**config.mk**
```make
export PLATFORM = ihp-sg13g2
export DESIGN_NAME = lane_demux_n
export DESIGN_NICKNAME = d
export VERILOG_FILES = /design/src/rtl/lane_demux_pkg.sv /design/src/rtl/lane_demux_slot.sv /design/src/rtl/lane_demux_n.sv
export SDC_FILE = /design/constraint.sdc
export NUM_CORES = 1
export LEC_CHECK = 0
export BUFFER_PORTS_ARGS = -buffer_cell sg13g2_buf_1
export CORE_ASPECT_RATIO = 1.4
export CORE_MARGIN = 20
export CORE_UTILIZATION = 49
export DETAILED_ROUTE_END_ITERATION = 16
export PLACE_DENSITY = 0.79
export SLEW_MARGIN = 20
export SYNTH_ARGS = -nofsm -noshare
export SYNTH_HDL_FRONTEND = slang
export SYNTH_SLANG_ARGS = --single-unit
```
**constraint.sdc**
```tcl
create_clock -name clk_f -period 1.3 [get_ports clk_f]
set_clock_uncertainty 0.15 [all_clocks]
set_input_delay 0.26 -clock clk_f [delete_from_list [all_inputs] [get_ports clk_f]]
set_output_delay 0.26 -clock clk_f [all_outputs]
set_load 0.005 [all_outputs]
```
**src/rtl/lane_demux_pkg.sv**
```systemverilog
// Shared types and constants for the lane_demux_n lane-to-channel demultiplexer.
// Lane-error detection is compiled in with macro LANE_DEMUX_ERR_EN.
package lane_demux_pkg;

  typedef enum logic [0:0] {
    S_IDLE = 1'b0,
    S_FILL = 1'b1
  } state_e;

  localparam state_e RST_STATE = S_IDLE;
  localparam logic   RST_VALID = 1'b0;
  localparam logic   RST_DONE  = 1'b0;
  localparam logic   RST_ERR   = 1'b0;

  // clog2(r), floored at 1 so a single-phase build still has a phase bit
  function automatic int phase_w(input int r);
    int w;
    w = 1;
    while ((1 << w) < r) w = w + 1;
    return w;
  endfunction

endpackage

```
**src/rtl/lane_demux_slot.sv**
```systemverilog
// One assembly slot: DATA_W register with load enable and async active-low clear.
module lane_demux_slot #(
  parameter int DATA_W = 8
) (
  input  logic              clk_f,
  input  logic              reset_L,
  input  logic              load_en,
  input  logic [DATA_W-1:0] d,
  output logic [DATA_W-1:0] q
);
  logic [DATA_W-1:0] word_q;

  always_ff @(posedge clk_f or negedge reset_L) begin
    if (!reset_L)     word_q <= '0;
    else if (load_en) word_q <= d;
  end

  assign q = word_q;
endmodule

```
**src/rtl/lane_demux_n.sv**
```systemverilog
// Gathers R = CH_OUT/LANES_IN full-lane beats into one CH_OUT-word frame.
// Optional sticky lane-misalignment flag under macro LANE_DEMUX_ERR_EN.
module lane_demux_n
  import lane_demux_pkg::*;
#(
  parameter int DATA_W   = 8,
  parameter int LANES_IN = 2,
  parameter int CH_OUT   = 4
) (
  input  logic                       clk_f,
  input  logic                       reset_L,
  input  logic [LANES_IN*DATA_W-1:0] data_in,
  input  logic [LANES_IN-1:0]        valid_in,
  input  logic                       flush,
  output logic [CH_OUT*DATA_W-1:0]   data_out,
  output logic [CH_OUT-1:0]          valid_out,
  output logic                       frame_done,
  output logic                       err_lane
);
  localparam int R  = CH_OUT / LANES_IN;
  localparam int PW = phase_w(R);
  localparam logic [PW-1:0] LAST = PW'(R - 1);

  logic                           beat, emit;
  state_e                         state_q, state_d;
  logic [PW-1:0]                  phase_q, phase_d;
  logic [CH_OUT-1:0]              slot_ld;
  logic [CH_OUT-1:0][DATA_W-1:0]  slot_q, frame_d, dout_q, dout_d;
  logic [CH_OUT-1:0]              vout_q, vout_d;
  logic                           done_q, done_d;

  assign beat = (&valid_in) & ~flush;
  assign emit = beat & (phase_q == LAST);

  // Slots of the current phase bypass straight into the emitted frame,
  // so the final beat does not need a cycle in the slot registers.
  for (genvar s = 0; s < CH_OUT; s++) begin : g_slot
    localparam int            LN = s % LANES_IN;
    localparam logic [PW-1:0] PH = PW'(s / LANES_IN);

    assign slot_ld[s] = beat & (phase_q == PH);
    assign frame_d[s] = (phase_q == PH) ? data_in[LN*DATA_W +: DATA_W] : slot_q[s];

    lane_demux_slot #(.DATA_W(DATA_W)) u_slot (
      .clk_f   (clk_f),
      .reset_L (reset_L),
      .load_en (slot_ld[s]),
      .d       (data_in[LN*DATA_W +: DATA_W]),
      .q       (slot_q[s])
    );
  end

  always_comb begin
    state_d = state_q;
    phase_d = phase_q;
    dout_d  = dout_q;
    vout_d  = '0;
    done_d  = 1'b0;
    if (flush) begin
      state_d = S_IDLE;
      phase_d = '0;
    end else if (emit) begin
      state_d = S_IDLE;
      phase_d = '0;
      dout_d  = frame_d;
      vout_d  = '1;
      done_d  = 1'b1;
    end else if (beat) begin
      state_d = S_FILL;
      phase_d = phase_q + 1'b1;
    end
  end

  always_ff @(posedge clk_f or negedge reset_L) begin
    if (!reset_L) begin
      state_q <= RST_STATE;
      phase_q <= '0;
      dout_q  <= '0;
      vout_q  <= {CH_OUT{RST_VALID}};
      done_q  <= RST_DONE;
    end else begin
      state_q <= state_d;
      phase_q <= phase_d;
      dout_q  <= dout_d;
      vout_q  <= vout_d;
      done_q  <= done_d;
    end
  end

  assign data_out   = dout_q;
  assign valid_out  = vout_q;
  assign frame_done = done_q;

`ifdef LANE_DEMUX_ERR_EN
  logic partial, err_q, err_d;

  assign partial = (|valid_in) & ~(&valid_in);

  always_comb begin
    err_d = err_q;
    if (flush)        err_d = 1'b0;
    else if (partial) err_d = 1'b1;
  end

  always_ff @(posedge clk_f or negedge reset_L) begin
    if (!reset_L) err_q <= RST_ERR;
    else          err_q <= err_d;
  end

  assign err_lane = err_q;
`else
  assign err_lane = 1'b0;
`endif

endmodule

```
==> qor_table.md, run 1 <==
| Quantity | Reported | Unit |
|:---|:---|:---|
| Run status | completed | - |
| Category of the worst setup path capture point | register | - |
| Number of remaining DRC errors | 0 | - |
| FF+latch count, synth | 50 | - |
| Origin of the critical flop-to-flop path | phase_q$_DFFE_PN0P_ | - |
| Power density cells | 944.5 | mW/mm² |
| Via count of the first global-routing pass | 1270 | - |
| Cells on worst reg2reg path | 5 | - |
| Leakage power | 187.4 | nW |
| WL Metal2 | 3053 | µm |
| Biggest fanout along the worst timing path | 6 | - |
| GRT Metal4 Usage | 0 | - |
| Kind of critical path | reg -> reg | - |
| Post-synthesis net count | 137 | - |
| Number of rows in the core area | 25 | - |
| Critical path destination | data_out[12]$_DFFE_PN0P_ | - |
| GRT Util Overall | 0.05428 | - |
| Period minus WS final | 1.135 | ns |
| Final Setup Violations | 0 | - |
| Clock tree from TritonCTS | built | - |
| Number of max-cap violations | 0 | - |
| Cell Area, Synth | 0.003524 | mm² |
| Hold crit path type | in -> reg | - |
| Maximum buffer depth of the clock tree | 2 | - |
| H-tree depth | 3 | - |
| Primary FF master, synth | sg13g2_dfrbpq_1 | - |
| Via-per-instance ratio | 5.593 | - |
| Number of hold-slack violations in the final timing report | 0 | - |
| Share of final-layout standard cells stronger than drive strength 1 | 0.1031 | - |
| DP Wirelength | 4680 | µm |
| Post-Route WL | 5791 | µm |
| Worst flop-to-flop path endpoint | data_out[12]$_DFFE_PN0P_ | - |
| Insertion delay of the later-clocked pin in the worst-skew pair | 0.23 | ns |
| Total congestion overflow | 0 | - |
| Post-CTS Resized | 0 | - |
| Die ar. | 0.01567 | mm² |
| Root buf cell | sg13g2_buf_4 | - |
| Core ar. | 0.006713 | mm² |
| Mean area per synthesized cell | 30.38 | µm² |
| CP Launch Type | register | - |
| Worst slew pin tran | 0.2161 | ns |
| Fraction of Metal2 tracks used by global routing | 0.1344 | - |
| Post-detailed-route count of antenna-violating nets | 0 | - |
| Worst hold path startpoint | flush | - |
| # hold bufs at CTS | 0 | - |
| Ranking of synthesized cells by instance count | 50 x sg13g2_dfrbpq_1, 48 x sg13g2_mux2_1, 5 x sg13g2_buf_1, 3 x sg13g2_buf_2 | - |
| Sequential fraction of the synthesis area | 0.6952 | - |
| Number of detailed-routing iterations run before antenna repair | 4 | - |
| DR WL Metal3 | 2738 | µm |
| Detail Route Metal4 WL | 0 | µm |
| Synthesized instance count | 116 | - |
| Reg2reg setup slack | 0.17 | ns |
| Worst Path Arrival | 1.09 | ns |
| Tap Cells | 0 | - |
| Synth area leader | sg13g2_dfrbpq_1 | - |
| I/O pin count | 59 | - |
| Most used standard cell by instance count after synthesis | sg13g2_dfrbpq_1 | - |
| Library cells used by synthesis | 12 | - |
| Area added between synthesis and finish | 17.46 | % |
| Overall power after layout | 3.909 | mW |
| Diodes inserted | 0 | - |
| Placed Cells incl. Taps | 179 | - |
| Count of nets after finishing | 211 | - |
| Clock-pin slew on the worst setup and hold paths | 0.05 | ns |
| Initial antenna violation count | 0 | - |
| GP Congestion | 0.5656 | - |
| Worst max-slew margin expressed relative to the limit | 0.9138 | - |
| Final total negative setup slack | 0 | ns |
| Wire length of the first global-routing pass | 8870 | µm |
| Clock buffers created by TritonCTS | 9 | - |
| Number of DRC violations after detailed-routing iteration 0 | 25 | - |
| Crit path required time | 1.26 | ns |
| Initial cell density of the core | 0.5249 | - |
| Detailed-route via count | 1085 | - |
| Number of warning messages in the yosys log | 1 | - |
| Largest net degree at the start of global routing | 9 | - |
| Top cells by area, synth | sg13g2_dfrbpq_1 70%, sg13g2_mux2_1 25%, sg13g2_buf_8 1.3%, sg13g2_buf_1 1.0%, sg13g2_nor3_2 0.93% | - |
| RSZ-0062 raised after global routing | no | - |
| Worst setup path start | phase_q$_DFFE_PN0P_ | - |
| Metal3 Track Usage GR | 0.08826 | - |
| Max-fanout violation count | 0 | - |
| Count of buffers added by post-CTS timing repair for setup | 0 | - |
| Maximum ir drop on the vdd rail | 7931 | µV |
| Area share of the largest cell type after synthesis | 0.6952 | - |
| Number of buffers inserted by port buffering | 57 | - |
| Clock Sink Count | 50 | - |
| Wire length per cell | 29.85 | µm |
| Number of max-slew violations in the final report | 0 | - |
| Ratio of final minimum period to clock period | 0.8729 | - |
| Y dimension of the die | 140.3 | µm |
| Fmax achieved | 0.8813 | GHz |
| Layout Cells excl Fill | 194 | - |
| Busiest layer in global routing | Metal2 | - |
| Horizontal die dimension | 111.7 | µm |
==> worst min path at each step <==
stage / to / slack [ns] / depth (start not counted)
after floorplan: data_out[0]$_DFFE_PN0P_ / 0.15 / 1
after global placement: data_out[3]$_DFFE_PN0P_ / 0.16 / 1
after detailed placement: data_out[14]$_DFFE_PN0P_ / 0.16 / 1
after CTS: phase_q$_DFFE_PN0P_ / 0.05 / 2
after global routing: phase_q$_DFFE_PN0P_ / 0.03 / 2
final: phase_q$_DFFE_PN0P_ / 0.05 / 2
==> power breakdown <==
group / internal, mW / switching [mW]
clock network: 0.269 / 0.331
logic: 0.318 / 0.193
registers: 2.66 / 0.140
total: 3.25 / 0.663
==> registers in the layout, summed over array words and instances, names as in the netlist <==
register and cells:
g_slot.u_slot.q 16, data_out 32, phase_q 1, valid_out 1
==> cells by family (layout without fill, tap and decap cells) <==
logic type	after synthesis	count (layout)	synth area share
XOR/XNOR	1	1	0.004119
buffers and inverters	12	90	0.03708
flip-flops	50	50	0.6952
multiplexers	48	48	0.2472
other	1	1	0.002060
AND/OR/NAND/NOR	4	4	0.01442
==> metal layers <==
metal / up-vias / share of wire
Metal3: 0 / 0.47
Metal4: 0 / 0
Metal5: - / 0
Metal1: 595 / -
Metal2: 490 / 0.53
==> worst max-delay path, stage by stage, from the launching register on <==
cell             delay [ns]
sg13g2_dfrbpq_1        0.20
sg13g2_inv_1           0.07
sg13g2_nor3_2          0.13
sg13g2_buf_2           0.15
sg13g2_buf_1           0.14
sg13g2_mux2_1          0.19
==> through the flow <==
step                setup slack [ns]  hold WS [ns]  cell area [µm²]  utilization
floorplan                     0.1601        0.1488             3524            -
CTS                           0.1719       0.04658             4139       0.6165
finish                        0.1653       0.05340             4139       0.6165
global placement              0.1078        0.1551             3975       0.5922
detailed placement           0.03790        0.1560             3975       0.5922
global route                  0.1341       0.03096             4139       0.6165
==> placed cells by master, fill, tap and decap left out <==
| cell | instances |
|---|---|
| sg13g2_buf_8 | 1 |
| sg13g2_nand2_2 | 1 |
| sg13g2_mux2_1 | 48 |
| sg13g2_xnor2_1 | 1 |
| sg13g2_nor3_2 | 2 |
| sg13g2_nor2_1 | 1 |
| sg13g2_inv_1 | 7 |
| sg13g2_dfrbpq_1 | 50 |
| sg13g2_buf_2 | 5 |
| sg13g2_tielo | 1 |
| sg13g2_buf_1 | 66 |
| sg13g2_buf_4 | 11 |
==> area by class of cell <==
type	instances	area (µm²)
multi-input combinational	53	936.2
clock inverter	6	32.66
clock buffer	9	130.6
inverter	1	5.443
tie	1	7.258
fill	323	2575
sequential	50	2449
timing repair buffer	74	577.0
Note: power is estimated with default switching activity, not from simulation.
==> run 2: changes to the inputs <==
- CELL_PAD_IN_SITES_DETAIL_PLACEMENT: unset -> 1
- CELL_PAD_IN_SITES_GLOBAL_PLACEMENT: unset -> 1
- CORE_UTILIZATION: 49 -> 42
- PLACE_DENSITY: 0.79 -> unset
- PLACE_DENSITY_LB_ADDON: unset -> 0.1
- TNS_END_PERCENT: unset -> 30
==> qor_table.md, run 2 (same netlist as run 1, synthesis figures left out) <==
| Quantity | Reported | Unit |
|:---|:---|:---|
| Run status | completed | - |
| Clock Sink Count | 50 | - |
| Category of the worst setup path capture point | register | - |
| Fraction of power consumed by sequential logic | 0.717 | - |
| Maximum buffer depth of the clock tree | 2 | - |
| Worst Path Arrival | 1.08 | ns |
| Cells traversed along the worst timing path | inv_1, nor3_2, buf_2, buf_2, mux2_1 | - |
| Cells on worst reg2reg path | 5 | - |
| Number of buffers inserted by port buffering | 57 | - |
| Number of max-cap violations | 0 | - |
| Clock buffers created by TritonCTS | 9 | - |
| Depth of the worst hold-timing path | 2 | - |
| Count of buffers added by post-CTS timing repair for setup | 0 | - |
| Area added between synthesis and finish | 18.80 | % |
| RSZ-0062 raised after global routing | no | - |
| Hold crit path type | in -> reg | - |
| Max reg flops | 32 | - |
| Die ar. | 0.01742 | mm² |
| Sw Share | 0.1672 | - |
| Commonest non-fill, non-tap cells in the layout | 64 x sg13g2_buf_1, 50 x sg13g2_dfrbpq_1, 48 x sg13g2_mux2_1, 12 x sg13g2_buf_4, 7 x sg13g2_inv_1 | - |
| Fmax achieved | 0.8903 | GHz |
| Number of max-slew violations in the final report | 0 | - |
| Clock-pin slew on the worst setup and hold paths | 0.05 | ns |
| DP Wirelength | 4806 | µm |
| # hold bufs at CTS | 0 | - |
| Number of detailed-routing iterations run before antenna repair | 4 | - |
| Share of total power in combinational logic | 0.132 | - |
| Post-detailed-route count of antenna-violating nets | 0 | - |
| Initial cell density of the core | 0.4495 | - |
| Worst max-slew margin expressed relative to the limit | 0.9121 | - |
| Post-CTS Resized | 0 | - |
| H-tree depth | 3 | - |
| Count of nets after finishing | 212 | - |
| Insertion delay of the later-clocked pin in the worst-skew pair | 0.23 | ns |
| Ratio of final minimum period to clock period | 0.8640 | - |
| Buffers and inverters on the worst path | 3 | - |
| Share of power burned in the clock network | 0.152 | - |
| Internal portion of total power | 3.252 | mW |
| Wire length of the first global-routing pass | 9079 | µm |
| Tap Cells | 0 | - |
| Power density cells | 933.0 | mW/mm² |
| Final Setup Violations | 0 | - |
| CP Launch Type | register | - |
| GRT Util Overall | 0.04955 | - |
| Maximum ir drop on the vdd rail | 8294 | µV |
| Slowest cell on the critical path | sg13g2_dfrbpq_1 | - |
| Horizontal die dimension | 117.4 | µm |
| Core ar. | 0.007838 | mm² |
| Via-per-instance ratio | 5.533 | - |
| Total congestion overflow | 0 | - |
| Share of final-layout standard cells stronger than drive strength 1 | 0.1179 | - |
| Clock tree from TritonCTS | built | - |
| Number of hold-slack violations in the final timing report | 0 | - |
| I/O pin count | 59 | - |
| Initial antenna violation count | 0 | - |
| Final worst slack | 0.1768 | ns |
| Critical path's largest stage delay | 0.21 | ns |
| Max-fanout violation count | 0 | - |
| Root buf cell | sg13g2_buf_4 | - |
| Wire length per cell | 30.48 | µm |
| Diodes inserted | 0 | - |
| Crit path required time | 1.26 | ns |
| Number of rows in the core area | 27 | - |
| Most common library cell in the layout ignoring fill and taps | sg13g2_buf_1 | - |
| Kind of critical path | reg -> reg | - |
| Top Family by Delay on Critical Path | buffers and inverters | - |
| Number of cells on the critical path | 5 | - |
| DP Worst Slack | 0.06519 | ns |
| Via count of the first global-routing pass | 1280 | - |
| GP Congestion | 0.5344 | - |
| Detailed-route via count | 1079 | - |
| Worst slew pin tran | 0.2203 | ns |
| Number of DRC violations after detailed-routing iteration 0 | 15 | - |
| Psw | 652.9 | µW |
| Post-Route WL | 5943 | µm |
| Period minus WS final | 1.123 | ns |
| Leakage power | 236.0 | nW |
| Biggest fanout along the worst timing path | 6 | - |
| Y dimension of the die | 148.4 | µm |
| Final total negative setup slack | 0 | ns |
| Most numerous cell on the critical path | sg13g2_buf_2 | - |
| Number of remaining DRC errors | 0 | - |
| Largest net degree at the start of global routing | 9 | - |
run 2: cell type report:
| type | count | area, µm² |
|---|---|---|
| Clock inverter | 6 | 32.66 |
| Sequential cell | 50 | 2449 |
| Tie cell | 1 | 7.258 |
| Timing Repair Buffer | 75 | 624.2 |
| Multi-Input combinational cell | 53 | 936.2 |
| Fill cell | 479 | 3652 |
| Inverter | 1 | 5.443 |
| Clock buffer | 9 | 130.6 |
run 2: worst paths after layout:
kind / startpoint / to / slack, ns
worst max-delay path: phase_q$_DFFE_PN0P_ / data_out[28]$_DFFE_PN0P_ / 0.18
worst min-delay path: flush / phase_q$_DFFE_PN0P_ / 0.05
worst max register to register: phase_q$_DFFE_PN0P_ / data_out[28]$_DFFE_PN0P_ / 0.18
worst min register to register: g_slot[0].u_slot.q[3]$_DFFE_PN0P_ / data_out[3]$_DFFE_PN0P_ / 0.17
max in group asynchronous: reset_L / data_out[17]$_DFFE_PN0P_ / 0.51
min in group asynchronous: reset_L / g_slot[0].u_slot.q[7]$_DFFE_PN0P_ / 0.23
run 2: layer usage:
metal	wire, µm	track usage	vias to the layer above
Metal1	-	-	593
Metal2	3232	0.1280	480
Metal3	2661	0.07699	6
Metal4	49	0	0
Metal5	0	0	-
run 2: power groups by stage:
stage	registers (mW)	clock network [mW]	logic, mW
global route	2.84	0.659	0.575
CTS	2.81	0.613	0.541
floorplan	2.80	0	0.246
detailed placement	2.83	0	0.537
global placement	2.82	0	0.526
finish	2.80	0.592	0.515
run 2: metrics by stage:
step	area, µm²	instances	hold slack [ns]	total power [mW]	util
2_1_floorplan	3524	116	0.1488	3.049	-
3_5_place_dp	4023	180	0.1595	3.369	0.5132
4_1_cts	4186	195	0.04312	3.961	0.5340
5_1_grt	4186	195	0.04474	4.071	0.5340
6_report	4186	195	0.05157	3.905	0.5340
3_3_place_gp	4023	180	0.1534	3.343	0.5132
==> run 3: changes to the inputs <==
- CORE_UTILIZATION: 42 -> 43
- CTS_BUF_LIST: unset -> sg13g2_buf_4 sg13g2_buf_8
==> qor_table.md, run 3 (same netlist as run 1, synthesis figures left out) <==
| Quantity | Reported | Unit |
|:---|:---|:---|
| Maximum buffer depth of the clock tree | 2 | - |
| Tap Cells | 0 | - |
| Initial antenna violation count | 0 | - |
| Number of fill cells | 481 | - |
| Wire length per cell | 31.60 | µm |
| GRT Metal4 Usage | 0 | - |
| Metal3 Track Usage GR | 0.07688 | - |
| Post-CTS Resized | 0 | - |
| Worst setup path start | phase_q$_DFFE_PN0P_ | - |
| WL Metal2 | 3414 | µm |
| Worst slew pin tran | 0.2216 | ns |
| Placed Instance Area | 0.004012 | mm² |
| Origin of the critical flop-to-flop path | phase_q$_DFFE_PN0P_ | - |
| Root buf cell | sg13g2_buf_4 | - |
| Biggest fanout along the worst timing path | 8 | - |
| Post-detailed-route count of antenna-violating nets | 0 | - |
| Fmax achieved | 0.9000 | GHz |
| Number of rows in the core area | 27 | - |
| Detailed-route via count | 1085 | - |
| Post-Route WL | 6098 | µm |
| Initial cell density of the core | 0.4524 | - |
| Area added between synthesis and finish | 18.49 | % |
| I/O pin count | 59 | - |
| Number of detailed-routing iterations run before antenna repair | 4 | - |
| Busiest layer in global routing | Metal2 | - |
| Wire length of the first global-routing pass | 9352 | µm |
| RSZ-0062 raised after global routing | no | - |
| Final total negative setup slack | 0 | ns |
| Cells on worst reg2reg path | 5 | - |
| Maximum ir drop on the vdd rail | 5840 | µV |
| Reg2reg setup slack | 0.19 | ns |
| GRT Util Overall | 0.05164 | - |
| Core ar. | 0.007789 | mm² |
| Clock tree from TritonCTS | built | - |
| Number of max-slew violations in the final report | 0 | - |
| Commonest non-fill, non-tap cells in the layout | 62 x sg13g2_buf_1, 50 x sg13g2_dfrbpq_1, 48 x sg13g2_mux2_1, 10 x sg13g2_buf_4, 7 x sg13g2_inv_1 | - |
| Number of max-cap violations | 0 | - |
| CP Launch Type | register | - |
| Worst hold path startpoint | flush | - |
| Max reg flops | 32 | - |
| Power density cells | 937.8 | mW/mm² |
| Worst Path Arrival | 1.08 | ns |
| Via count of the first global-routing pass | 1305 | - |
| Hold crit path type | in -> reg | - |
| Worst max-slew margin expressed relative to the limit | 0.9116 | - |
| Count of nets after finishing | 210 | - |
| Number of DRC violations after detailed-routing iteration 0 | 34 | - |
| Kind of critical path | reg -> reg | - |
| Total congestion overflow | 0 | - |
| Run status | completed | - |
| Placed Cells incl. Taps | 178 | - |
| Slowest cell on the critical path | sg13g2_dfrbpq_1 | - |
| Sink of the worst hold path | phase_q$_DFFE_PN0P_ | - |
| Depth of the worst hold-timing path | 2 | - |
| Number of buffers inserted by port buffering | 57 | - |
| Post-route design area | 0.004175 | mm² |
| Fraction of Metal2 tracks used by global routing | 0.1380 | - |
| Max-fanout violation count | 0 | - |
| Horizontal die dimension | 116.5 | µm |
| Most common library cell in the layout ignoring fill and taps | sg13g2_buf_1 | - |
| H-tree depth | 3 | - |
| Die ar. | 0.01714 | mm² |
| Ratio of final minimum period to clock period | 0.8547 | - |
| Critical path's largest stage delay | 0.21 | ns |
| Cells traversed along the worst timing path | inv_1, nor3_2, buf_2, buf_8, mux2_1 | - |
| Number of hold-slack violations in the final timing report | 0 | - |
| DR WL Metal3 | 2656 | µm |
| Overall power after layout | 3.915 | mW |
| Largest net degree at the start of global routing | 9 | - |
| Share of final-layout standard cells stronger than drive strength 1 | 0.1192 | - |
| GP Congestion | 0.5354 | - |
| Clock-pin slew on the worst setup and hold paths | 0.05 | ns |
| Leakage power | 236.1 | nW |
| Y dimension of the die | 147.1 | µm |
| Diodes inserted | 0 | - |
| Number of remaining DRC errors | 0 | - |
| DP Wirelength | 4956 | µm |
| Via-per-instance ratio | 5.622 | - |
| Detail Route Metal4 WL | 27 | µm |
| Clock buffers created by TritonCTS | 9 | - |
| # hold bufs at CTS | 0 | - |
| Clock Sink Count | 50 | - |
| Layout Cells excl Fill | 193 | - |
| Period minus WS final | 1.111 | ns |
| Insertion delay of the later-clocked pin in the worst-skew pair | 0.23 | ns |
| Worst flop-to-flop path endpoint | data_out[22]$_DFFE_PN0P_ | - |
| Final Setup Violations | 0 | - |
| Crit path required time | 1.26 | ns |
| Category of the worst setup path capture point | register | - |
| Count of buffers added by post-CTS timing repair for setup | 0 | - |
==> run 3: how the worst max path moves through the flow <==
| stage | end |
|---|---|
| 2_1_floorplan | g_slot[0].u_slot.q[0]$_DFFE_PN0P_ |
| 5_1_grt | data_out[22]$_DFFE_PN0P_ |
| 3_3_place_gp | data_out[10]$_DFFE_PN0P_ |
| 3_5_place_dp | data_out[22]$_DFFE_PN0P_ |
| 6_report | data_out[22]$_DFFE_PN0P_ |
| 4_1_cts | data_out[22]$_DFFE_PN0P_ |
==> run 3: metal layers <==
| layer | share of wire | up-vias |
|---|---|---|
| Metal4 | 0.0044 | 0 |
| Metal1 | - | 587 |
| Metal3 | 0.44 | 6 |
| Metal2 | 0.56 | 492 |
| Metal5 | 0 | - |
==> run 3: stage by stage <==
stage / setup slack (ns) / hold WS [ns] / utilization
finish: 0.1889 / 0.04558 / 0.5360
global route: 0.1294 / 0.02802 / 0.5360
CTS: 0.1715 / 0.03526 / 0.5360
detailed placement: 0.08083 / 0.1572 / 0.5150
global placement: 0.1085 / 0.1544 / 0.5150
floorplan: 0.1601 / 0.1488 / -
==> run 3: worst max-delay path, delay by kind of cell, from the launching register on <==
kind / cells / cell delay, ns
buffers and inverters: 3 / 0.36
flip-flops: 1 / 0.21
multiplexers: 1 / 0.16
AND/OR/NAND/NOR: 1 / 0.11
==> run 3: layout make-up <==
type / count / area [µm²] / share of cell area
clock buffer: 9 / 130.6 / 0.03129
clock inverter: 6 / 32.66 / 0.007823
inverter: 1 / 5.443 / 0.001304
multi-input combinational: 53 / 936.2 / 0.2243
sequential: 50 / 2449 / 0.5867
tie: 1 / 7.258 / 0.001738
timing repair buffer: 73 / 613.3 / 0.1469
==> run 3: power breakdown <==
part           switching, mW  total [mW]  internal (mW)
Clock                  0.334       0.603          0.269
Combinational          0.193       0.515          0.322
Sequential             0.139        2.80           2.66
Total                  0.665        3.92           3.25
